**src/rtl/memory_transfer_unit_if.sv**
```systemverilog
// Bus bundle for the multi-byte load/store sequencer.
// The slave modport is the sequencer side and the master modport is the requester/memory side.
interface memory_transfer_unit_if #(
   parameter int unsigned ADDR_WIDTH = 16,
   parameter int unsigned WORD_BYTES = 4
);
   localparam int unsigned W  = 8 * WORD_BYTES;
   localparam int unsigned SW = $clog2(WORD_BYTES);

   logic                  Start;
   logic                  Write;
   logic                  Signed;
   logic [SW-1:0]         Size;
   logic [ADDR_WIDTH-1:0] BaseAddr;
   logic [W-1:0]          WData;
   logic [W-1:0]          RData;
   logic                  Busy;
   logic                  Done;
   logic [ADDR_WIDTH-1:0] Mem_Address;
   logic [7:0]            Mem_Data;
   logic                  Mem_WR;
   logic                  Mem_CS;
   logic [7:0]            MemOut;

   modport slave (
      input  Start, Write, Signed, Size, BaseAddr, WData, MemOut,
      output RData, Busy, Done, Mem_Address, Mem_Data, Mem_WR, Mem_CS
   );

   modport master (
      output Start, Write, Signed, Size, BaseAddr, WData, MemOut,
      input  RData, Busy, Done, Mem_Address, Mem_Data, Mem_WR, Mem_CS
   );
endinterface

```
**src/rtl/memory_transfer_unit.sv**
```systemverilog
// Multi-byte load/store sequencer between a byte-wide memory and a word-wide datapath.
// It issues Size+1 consecutive byte accesses from BaseAddr, with selectable lane order and optional load sign extension.
module memory_transfer_unit #(
   parameter int unsigned ADDR_WIDTH = 16,
   parameter int unsigned WORD_BYTES = 4,
   parameter bit          BIG_ENDIAN = 1'b0
) (
   input  logic                   Clock,
   input  logic                   Reset,
   memory_transfer_unit_if.slave  bus
);
   localparam int unsigned W  = 8 * WORD_BYTES;
   localparam int unsigned SW = $clog2(WORD_BYTES);

   typedef enum logic [1:0] {IDLE, XFER, DONE} state_e;

   state_e                state_q, state_d;
   logic                  write_q, write_d;
   logic                  signed_q, signed_d;
   logic [SW-1:0]         size_q, size_d;
   logic [SW-1:0]         k_q, k_d;
   logic [ADDR_WIDTH-1:0] base_q, base_d;
   logic [W-1:0]          wdata_q, wdata_d;
   logic [W-1:0]          acc_q, acc_d;
   logic [W-1:0]          rdata_q, rdata_d;
   logic                  busy_q, busy_d;
   logic                  done_q, done_d;
   logic                  cs_q, cs_d;
   logic                  wr_q, wr_d;
   logic [ADDR_WIDTH-1:0] addr_q, addr_d;
   logic [7:0]            mdata_q, mdata_d;

   // Word lane that memory byte k of a Size-byte transfer maps to.
   function automatic logic [SW-1:0] lane_of(input logic [SW-1:0] k, input logic [SW-1:0] sz);
      return BIG_ENDIAN ? SW'(sz - k) : k;
   endfunction

   // Fill lanes above sz with zero, or with bit 7 of lane sz when sign extending.
   function automatic logic [W-1:0] extend(input logic [W-1:0] acc, input logic [SW-1:0] sz,
                                           input logic sgn);
      logic [W-1:0] res;
      logic         fill;
      res  = acc;
      fill = 1'b0;
      for (int unsigned i = 0; i < WORD_BYTES; i++) begin
         if (SW'(i) == sz) fill = sgn & acc[8*i+7];
      end
      for (int unsigned i = 0; i < WORD_BYTES; i++) begin
         if (SW'(i) > sz) res[8*i +: 8] = {8{fill}};
      end
      return res;
   endfunction

   always_comb begin
      state_d  = state_q;
      write_d  = write_q;
      signed_d = signed_q;
      size_d   = size_q;
      k_d      = k_q;
      base_d   = base_q;
      wdata_d  = wdata_q;
      acc_d    = acc_q;
      rdata_d  = rdata_q;

      case (state_q)
         XFER: begin
            if (!write_q) begin
               for (int unsigned i = 0; i < WORD_BYTES; i++) begin
                  if (SW'(i) == lane_of(k_q, size_q)) acc_d[8*i +: 8] = bus.MemOut;
               end
            end
            if (k_q == size_q) begin
               state_d = DONE;
               if (!write_q) rdata_d = extend(acc_d, size_q, signed_q);
            end else begin
               k_d = k_q + SW'(1);
            end
         end
         // IDLE and DONE both accept a new request
         default: begin
            state_d = IDLE;
            if (bus.Start) begin
               state_d  = XFER;
               write_d  = bus.Write;
               signed_d = bus.Signed;
               size_d   = bus.Size;
               base_d   = bus.BaseAddr;
               wdata_d  = bus.WData;
               k_d      = '0;
               acc_d    = '0;
            end
         end
      endcase

      // Outputs are registered, so derive them from the upcoming state and byte index
      busy_d  = (state_d == XFER);
      done_d  = (state_d == DONE);
      cs_d    = !busy_d;
      wr_d    = busy_d & write_d;
      addr_d  = busy_d ? ADDR_WIDTH'(base_d + ADDR_WIDTH'(k_d)) : '0;
      mdata_d = '0;
      if (wr_d) begin
         for (int unsigned i = 0; i < WORD_BYTES; i++) begin
            if (SW'(i) == lane_of(k_d, size_d)) mdata_d = wdata_d[8*i +: 8];
         end
      end
   end

   always_ff @(posedge Clock or negedge Reset) begin
      if (!Reset) begin
         state_q  <= IDLE;
         write_q  <= 1'b0;
         signed_q <= 1'b0;
         size_q   <= '0;
         k_q      <= '0;
         base_q   <= '0;
         wdata_q  <= '0;
         acc_q    <= '0;
         rdata_q  <= '0;
         busy_q   <= 1'b0;
         done_q   <= 1'b0;
         cs_q     <= 1'b1;
         wr_q     <= 1'b0;
         addr_q   <= '0;
         mdata_q  <= '0;
      end else begin
         state_q  <= state_d;
         write_q  <= write_d;
         signed_q <= signed_d;
         size_q   <= size_d;
         k_q      <= k_d;
         base_q   <= base_d;
         wdata_q  <= wdata_d;
         acc_q    <= acc_d;
         rdata_q  <= rdata_d;
         busy_q   <= busy_d;
         done_q   <= done_d;
         cs_q     <= cs_d;
         wr_q     <= wr_d;
         addr_q   <= addr_d;
         mdata_q  <= mdata_d;
      end
   end

   assign bus.RData       = rdata_q;
   assign bus.Busy        = busy_q;
   assign bus.Done        = done_q;
   assign bus.Mem_CS      = cs_q;
   assign bus.Mem_WR      = wr_q;
   assign bus.Mem_Address = addr_q;
   assign bus.Mem_Data    = mdata_q;
endmodule

```
**src/flat_wrapper.sv**
```systemverilog
// flat-port wrapper written by rule: the top's interface ports become plain ports
module memory_transfer_unit_flat 
#(
   parameter int unsigned ADDR_WIDTH = 16,
   parameter int unsigned WORD_BYTES = 4,
   parameter bit          BIG_ENDIAN = 1'b0
)
  (Clock, Reset, bus_Start, bus_Write, bus_Signed, bus_Size, bus_BaseAddr, bus_WData, bus_MemOut, bus_RData, bus_Busy, bus_Done, bus_Mem_Address, bus_Mem_Data, bus_Mem_WR, bus_Mem_CS);
  memory_transfer_unit_if #(.ADDR_WIDTH(ADDR_WIDTH), .WORD_BYTES(WORD_BYTES)) bus_i ();
  input  logic Clock;
  input  logic Reset;
  input wire logic [$bits(bus_i.Start)-1:0] bus_Start;
  input wire logic [$bits(bus_i.Write)-1:0] bus_Write;
  input wire logic [$bits(bus_i.Signed)-1:0] bus_Signed;
  input wire logic [$bits(bus_i.Size)-1:0] bus_Size;
  input wire logic [$bits(bus_i.BaseAddr)-1:0] bus_BaseAddr;
  input wire logic [$bits(bus_i.WData)-1:0] bus_WData;
  input wire logic [$bits(bus_i.MemOut)-1:0] bus_MemOut;
  output wire logic [$bits(bus_i.RData)-1:0] bus_RData;
  output wire logic [$bits(bus_i.Busy)-1:0] bus_Busy;
  output wire logic [$bits(bus_i.Done)-1:0] bus_Done;
  output wire logic [$bits(bus_i.Mem_Address)-1:0] bus_Mem_Address;
  output wire logic [$bits(bus_i.Mem_Data)-1:0] bus_Mem_Data;
  output wire logic [$bits(bus_i.Mem_WR)-1:0] bus_Mem_WR;
  output wire logic [$bits(bus_i.Mem_CS)-1:0] bus_Mem_CS;
  assign bus_i.Start = bus_Start;
  assign bus_i.Write = bus_Write;
  assign bus_i.Signed = bus_Signed;
  assign bus_i.Size = bus_Size;
  assign bus_i.BaseAddr = bus_BaseAddr;
  assign bus_i.WData = bus_WData;
  assign bus_i.MemOut = bus_MemOut;
  assign bus_RData = bus_i.RData;
  assign bus_Busy = bus_i.Busy;
  assign bus_Done = bus_i.Done;
  assign bus_Mem_Address = bus_i.Mem_Address;
  assign bus_Mem_Data = bus_i.Mem_Data;
  assign bus_Mem_WR = bus_i.Mem_WR;
  assign bus_Mem_CS = bus_i.Mem_CS;
  memory_transfer_unit #(.ADDR_WIDTH(ADDR_WIDTH), .WORD_BYTES(WORD_BYTES), .BIG_ENDIAN(BIG_ENDIAN)) u_core (.Clock(Clock), .Reset(Reset), .bus(bus_i));
endmodule
```
**config.mk**
```make
export PLATFORM = ihp-sg13g2
export DESIGN_NAME = memory_transfer_unit_flat
export DESIGN_NICKNAME = d
export VERILOG_FILES = /design/src/rtl/memory_transfer_unit_if.sv /design/src/rtl/memory_transfer_unit.sv /design/src/flat_wrapper.sv
export SDC_FILE = /design/constraint.sdc
export NUM_CORES = 1
export LEC_CHECK = 0
export BUFFER_PORTS_ARGS = -buffer_cell sg13g2_buf_2
export CELL_PAD_IN_SITES_DETAIL_PLACEMENT = 2
export CELL_PAD_IN_SITES_GLOBAL_PLACEMENT = 2
export CORE_MARGIN = 22
export CORE_UTILIZATION = 39
export DETAILED_ROUTE_END_ITERATION = 7
export PLACE_DENSITY_LB_ADDON = 0.1
export SYNTH_ARGS = -nofsm -noshare
export SYNTH_HDL_FRONTEND = slang
export SYNTH_SLANG_ARGS = --single-unit
```
**constraint.sdc**
```tcl
create_clock -name Clock -period 1.9 [get_ports Clock]
set_clock_uncertainty 0.2 [all_clocks]
set_input_delay 0.285 -clock Clock [delete_from_list [all_inputs] [get_ports Clock]]
set_output_delay 0.285 -clock Clock [all_outputs]
set_load 0.005 [all_outputs]
```
==> flow_metrics.tcl, run 1 <==
set metrics [dict create \
    status "finished with violations" \
    failed_checks "fanout limit" \
    area_growth_pct 31.64 \
    syn_inst 644 \
    start_kind "flop" \
    rr_endpoint "u_core.bus.Mem_Address[14]$_DFF_PN0_" \
    finalPower_uw 14390 \
    portBuffers 122 \
    synth_most_common_cell "dfrbpq_1" \
    seq_area_frac_synth 0.5771 \
    fmax_mhz 560.1 \
    antenna_found_initial 0 \
    clockBufferDepth 3 \
    reg2reg_depth 8 \
    cts_tree "done" \
    drc 0 \
    fillers 1833 \
    cp_max_fo 8 \
    gp_congestion 0.5341 \
    syn_area_per_cell_um2 19.25 \
    layout-drive-gt1-share 0.2183 \
    netlist-cell-type-count 37 \
    rrSetupSlack_ns 0.11 \
    setup_viol 0 \
    n_antenna_cell 0 \
    die_h_um 222.3 \
    drt_iter0_drc 147 \
    ios 123 \
    synth_common_cells "146 x dfrbpq_1, 94 x nand2_1, 92 x mux2_1" \
    syn_nets 707 \
    clock_latency_ns 0.38 \
    core_um2 30960 \
    hold_path_class "input port to flop" \
    drv_fanout 1 \
    ys_top_cells_by_area "dfrbpq_1 58%, mux2_1 13%, nand2_1 5.5%, a21oi_1 3.8%, o21ai_1 2.8%" \
    track_usage 0.08318 \
    initial_core_util 0.4003 \
    synth_flop_cell "dfrbpq_1" \
    p_per_area_nw_per_um2 881.7 \
    cts_root_buffer "buf_8" \
    utilization 0.5269 \
    critPathMaxStageDelay_ns 0.20 \
    die_area_um2 49400 \
    overflow 0 \
    worstMarginPinSlew_ns 0.4652 \
    grt_start_max_net_pins 17 \
    viasPerCell 5.994 \
    min_from "bus_BaseAddr[0]" \
    p_leak_uw 1.026 \
    worstPathArrival_ns 1.84 \
    taps 0 \
    min_delay_worst_endpoint "u_core.base_q[0]$_DFF_PN0_" \
    setup_tns_ns 0 \
    cp_common_cell "mux2_1" \
    vias 5574 \
    final_antenna_net_count 0 \
    grt_pass1_vias 6365 \
    rsz0062_at_grt "no" \
    drv_cap 0 \
    fin_nets 981 \
    r2r-start "u_core.state_q[0]$_DFF_PN0_" \
    rows 46 \
    fin_crit_sh 0.9397 \
    cts.sinks 146 \
    cp_cell_sequence "nor2b_2 -> nor2_1 -> buf_8 -> mux2_1 -> nand4_1 -> buf_1 -> nor4_2 -> mux2_1" \
    drt_first_pass_iters 4 \
    ctsHtreeMaxLevel 5 \
    critPathCaptureType "flop" \
    irDropWorstVdd_v 0.01208 \
    critical_path_class "flop to flop" \
    clkTransAtPathRegs_ns 0.03 \
    yosysTopAreaCellShare 0.5771 \
    hold_violations 0 \
    hold_depth 3 \
    worstPathRequired_ns 1.96 \
    die_x_um 222.3 \
    drt_wl_total_mm 30.65 \
    slowest_stage "dfrbpq_1" \
    cts_buffers 49 \
    worst_hold_slack_ns 0.05301 \
    ys.warnings.count 1 \
    fin_crit_ns 1.785 \
    ys_seq_elements 146 \
    final-max-slew-violation-count 0 \
    grt_pass1_wl_mm 46.21 \
    relSlewSlack 0.8145 \
    netlist_area_um2 12390 \
    wl_per_cell_um 32.95 \
    yosysTopAreaCell "dfrbpq_1" \
    dp.final_hpwl_mm 22.03 \
]
-- state kept, by name, summed over array words and instances (netlist names) --
signal                  cells
u_core.acc_q               32
u_core.bus.RData           32
u_core.wdata_q             32
u_core.base_q              16
u_core.bus.Mem_Address     16
u_core.bus.Mem_Data         8
u_core.k_q                  2
u_core.size_q               2
u_core.bus.Done             1
u_core.bus.Mem_CS           1
u_core.bus.Mem_WR           1
u_core.signed_q             1
u_core.state_q              1
u_core.write_q              1
-- worst max-delay path by stage --
stage                                            from                              endpoint  slack [ns]  cells past startpoint
after global routing      u_core.state_q[0]$_DFF_PN0_  u_core.bus.Mem_Address[15]$_DFF_PN0_      0.0005                      9
final                     u_core.state_q[0]$_DFF_PN0_  u_core.bus.Mem_Address[14]$_DFF_PN0_        0.11                      8
after CTS                   u_core.bus.Done$_DFF_PN0_  u_core.bus.Mem_Address[13]$_DFF_PN0_        0.05                      8
after global placement                      bus_Start  u_core.bus.Mem_Address[14]$_DFF_PN0_        0.08                      9
after detailed placement                    bus_Start      u_core.bus.Mem_Data[6]$_DFF_PN0_        0.01                     10
after floorplan             u_core.bus.Done$_DFF_PN0_   u_core.bus.Mem_Address[8]$_DFF_PN0_        0.28                      9
-- cells in the final DEF (no fill, tap or decap), drive strengths merged --
| master | n |
|---|---|
| buf | 259 |
| dfrbpq | 146 |
| nand2 | 95 |
| mux2 | 93 |
| inv | 61 |
| dlygate4sd3 | 59 |
| a21oi | 54 |
| o21ai | 38 |
| a22oi | 26 |
| nor2 | 21 |
| and2 | 11 |
| nand3 | 11 |
| nor2b | 11 |
| nor3 | 11 |
| and3 | 7 |
| or2 | 5 |
| nand2b | 5 |
| xnor2 | 3 |
| nand4 | 3 |
| nor4 | 3 |
| xor2 | 2 |
| a221oi | 2 |
| or3 | 2 |
| a21o | 1 |
| nand3b | 1 |
-- stage by stage --
| stage | cell area, um^2 | setup slack (ns) | cells |
|---|---|---|---|
| after global placement | 13680 | 0.07921 | 802 |
| after global routing | 16320 | 0.0005465 | 930 |
| final | 16320 | 0.1146 | 930 |
| after detailed placement | 13680 | 0.01059 | 802 |
| after CTS | 16230 | 0.05062 | 924 |
| after floorplan | 12390 | 0.2846 | 644 |
-- power by group --
part / switching [uW] / total (uW) / internal, uW
clock network: 1140 / 3650 / 2520
logic: 2280 / 4210 / 1930
registers: 394 / 6520 / 6130
total: 3810 / 14400 / 10600
-- worst max-delay path: cells and delay by family (launching register included) --
| family | cells | cell delay [ns] |
|---|---|---|
| muxes | 2 | 0.39 |
| and+or+nand+nor | 4 | 0.60 |
| DFF | 1 | 0.20 |
| buffers and inverters | 2 | 0.28 |
-- kinds of logic after synthesis --
family / Yosys count / share of synthesized area
compound gates: 121 / 0.09435
xor+xnor: 5 / 0.005856
buf+inv: 93 / 0.05915
flops: 146 / 0.5771
mux: 93 / 0.1363
simple gates: 186 / 0.1272
-- per-layer routing --
metal / up-vias / routed length (um) / part of all wire / global-route usage
Metal4: 0 / 468 / 0.015 / 0.002270
Metal2: 2673 / 17310 / 0.56 / 0.2152
Metal1: 2855 / - / - / -
Metal5: - / 0 / 0 / 0
Metal3: 46 / 12870 / 0.42 / 0.1257
-- area by class of cell --
| cell class | instances | area, um^2 | area share |
|---|---|---|---|
| Clock buffer | 49 | 1504 | 0.09219 |
| Clock inverter | 14 | 76.20 | 0.004671 |
| Inverter | 47 | 268.5 | 0.01646 |
| Multi-Input combinational cell | 405 | 4523 | 0.2772 |
| Sequential cell | 146 | 7152 | 0.4384 |
| Timing Repair Buffer | 269 | 2791 | 0.1710 |
-- timing repair --
item | 4_1_cts | 5_1_grt
hold buffers | 59 | 0
setup buffers | 0 | 6
endpoints found under the setup margin | 0 | 18
hold endpoints to repair | 65 | 0
resized for setup | 0 | 6
(Power assumes the default switching activity.)
==> run 2: changes to the inputs <==
ABC_AREA = 1   (was unset)
CORE_UTILIZATION = 37   (was 39)
GPL_TIMING_DRIVEN = 0   (was unset)
==> flow_metrics.tcl, run 2 <==
set metrics [dict create \
    status "finished with violations" \
    failed_checks "fanout limit, setup timing" \
    cts.sinks 146 \
    cp_max_fo 4 \
    wl_per_cell_um 34.78 \
    cp_common_cell "nor3_2" \
    netlist_area_um2 11600 \
    track_usage 0.09289 \
    cp.buffers_inverters 5 \
    cts_tree "done" \
    grt_pass1_wl_mm 50.57 \
    setup_viol 47 \
    fin_crit_ns 2.395 \
    fmax_mhz 417.5 \
    worstPathArrival_ns 2.43 \
    die_h_um 221.1 \
    clock_latency_ns 0.37 \
    syn_inst 641 \
    syn_area_per_cell_um2 18.10 \
    final_antenna_net_count 0 \
    area_growth_pct 43.81 \
    cts_buffers 49 \
    ys_top_cells_by_area "dfrbpq_1 62%, o21ai_1 6.3%, mux2_1 5.0%, nand2b_1 4.1%, nand2_1 3.8%" \
    clkTransAtPathRegs_ns 0.03 \
    fillers 1787 \
    cts_root_buffer "buf_8" \
    critPathMaxStageDelay_ns 0.19 \
    taps 0 \
    hold_path_class "input port to flop" \
    layout_commonest_cell "dfrbpq_1" \
    p_per_area_nw_per_um2 884.0 \
    initial_core_util 0.3778 \
    utilization 0.5434 \
    ctsHtreeMaxLevel 5 \
    synth_common_cells "146 x dfrbpq_1, 80 x o21ai_1, 74 x inv_1" \
    drt_iter0_drc 276 \
    overflow 0 \
    clockBufferDepth 3 \
    finalPower_uw 14750 \
    layout-drive-gt1-share 0.2563 \
    gp_congestion 0.5294 \
    netlist-cell-type-count 26 \
    rows 46 \
    worstPathRequired_ns 1.94 \
    stdcell_count 999 \
    antenna_found_initial 0 \
    cp_cell_sequence "buf_8 -> xnor2_1 -> nand2_2 -> nand3_1 -> nand3_1 -> buf_1 -> a21oi_2 -> a21oi_2 -> nor3_2 -> nand4_1 -> buf_2 -> nor3_2 -> nand4_1 -> buf_2 -> nor3_2 -> buf_1 -> o21ai_1 -> nor2b_1" \
    cpLargestDelayFamily "simple AND/OR/NAND/NOR gates" \
    start_kind "flop" \
    ys.warnings.count 1 \
    fin_nets 1050 \
    final-max-slew-violation-count 0 \
    hold_violations 0 \
    grt_pass1_vias 6567 \
    p_leak_uw 1.008 \
    placedCellCount 815 \
    drv_fanout 1 \
    dp.final_hpwl_mm 22.56 \
    relSlewSlack 0.8048 \
    die_x_um 221.1 \
    synth_most_common_cell "dfrbpq_1" \
    drc 0 \
    yosysTopAreaCellShare 0.6164 \
    core_um2 30710 \
    worstMarginPinSlew_ns 0.4895 \
    vias 5886 \
    drt_wl_total_mm 34.75 \
    critPathCaptureType "flop" \
    grt_start_max_net_pins 17 \
    syn_nets 704 \
    drv_cap 0 \
    mostFrequentLayoutCells "145 x dfrbpq_1, 136 x buf_2, 107 x buf_1" \
    die_area_um2 48890 \
    drt_first_pass_iters 4 \
    critical_path_class "flop to flop" \
    portBuffers 122 \
    viasPerCell 5.892 \
    fin_ws_ns -0.4950 \
    fin_crit_sh 1.261 \
    n_antenna_cell 0 \
    ios 123 \
    irDropWorstVdd_v 0.01464 \
    synth_flop_cell "dfrbpq_1" \
    ys_seq_elements 146 \
    rsz0062_at_grt "yes" \
    seq_area_frac_synth 0.6164 \
    slowest_stage "dfrbpq_1" \
    yosysTopAreaCell "dfrbpq_1" \
]
## run 2: cell count changes in the layout (fill, tap and decap cells not counted), sizes merged, moves of 7 or more
| cell | delta |
|---|---|
| mux2 | -61 |
| and2 | -7 |
| and3 | -7 |
| nor2 | +41 |
| dlygate4sd3 | -10 |
| inv | +28 |
| buf | +63 |
| nand3 | -7 |
| a21oi | -22 |
| nand2b | +48 |
| nand2 | -30 |
| o21ai | +42 |
## run 2: cell families after synthesis
| group | Yosys count | synth area share |
|---|---|---|
| simple gates | 212 | 0.1510 |
| mux | 32 | 0.05004 |
| compound gates | 146 | 0.1227 |
| xor+xnor | 2 | 0.002502 |
| buf+inv | 103 | 0.05738 |
| flops | 146 | 0.6164 |
## run 2: metal layers
layer | routed length, um | global-route usage | share of wire | vias to the layer above
Metal2 | 20720 | 0.2486 | 0.60 | 2877
Metal3 | 13530 | 0.1347 | 0.39 | 65
Metal4 | 479 | 0.001552 | 0.014 | 3
Metal5 | 13 | 0 | 0.00037 | -
Metal1 | - | - | - | 2941
## run 2: repair_timing
item / in CTS / in global routing
resized for setup: 57 / 63
setup buffers: 68 / 57
setup endpoints to repair: 77 / 48
hold endpoints to repair: 52 / 0
hold buffers: 50 / 0
pin swaps: 21 / 27
## run 2: worst min-delay path: stages
cell     delay (ns)
buf_2          0.06
o21ai_1        0.13
inv_1          0.07
## run 2: per-stage QoR
stage               hold slack [ns]  setup slack (ns)  setup TNS, ns  area [um^2]
CTS                        0.006360           -0.4821         -3.286        16250
detailed placement          0.08197           -0.9166         -35.15        13100
global placement            0.07528           -0.6747        -102.53        12720
finish                      0.03774           -0.4950         -5.906        16690
global route                0.02892           -0.7333         -11.79        16690
floorplan                   0.06568           -0.2403        -0.6759        11610
## run 2: where the power goes
part	switching, uW	total, uW	internal [uW]
sequential	356	6400	6050
clock	1180	3700	2520
combinational	2460	4650	2190
total	4000	14800	10800
## run 2: final timing paths
| path | start | end | slack, ns | cells after the start |
|---|---|---|---|---|
| max | u_core.k_q[0]$_DFF_PN0_ | u_core.bus.Mem_Address[14]$_DFF_PN0_ | -0.50 | 18 |
| min | bus_BaseAddr[2] | u_core.base_q[2]$_DFF_PN0_ | 0.04 | 3 |
| max reg2reg | u_core.k_q[0]$_DFF_PN0_ | u_core.bus.Mem_Address[14]$_DFF_PN0_ | -0.50 | 18 |
| min reg2reg | u_core.acc_q[11]$_DFFE_PN0P_ | u_core.acc_q[11]$_DFFE_PN0P_ | 0.09 | 2 |
| max in group asynchronous | Reset | u_core.bus.RData[2]$_DFFE_PN0P_ | 0.61 | 5 |
| min in group asynchronous | Reset | u_core.write_q$_DFF_PN0_ | 0.16 | 2 |
## run 2: cell type report
cell class                      instances  area, um^2  area share
Inverter                               75       419.1     0.02511
Clock inverter                         14       76.20    0.004566
Multi-Input combinational cell        392        3881      0.2325
Buffer                                 27       437.3     0.02620
Timing Repair Buffer                  296        3217      0.1928
Sequential cell                       146        7154      0.4287
Clock buffer                           49        1504     0.09013
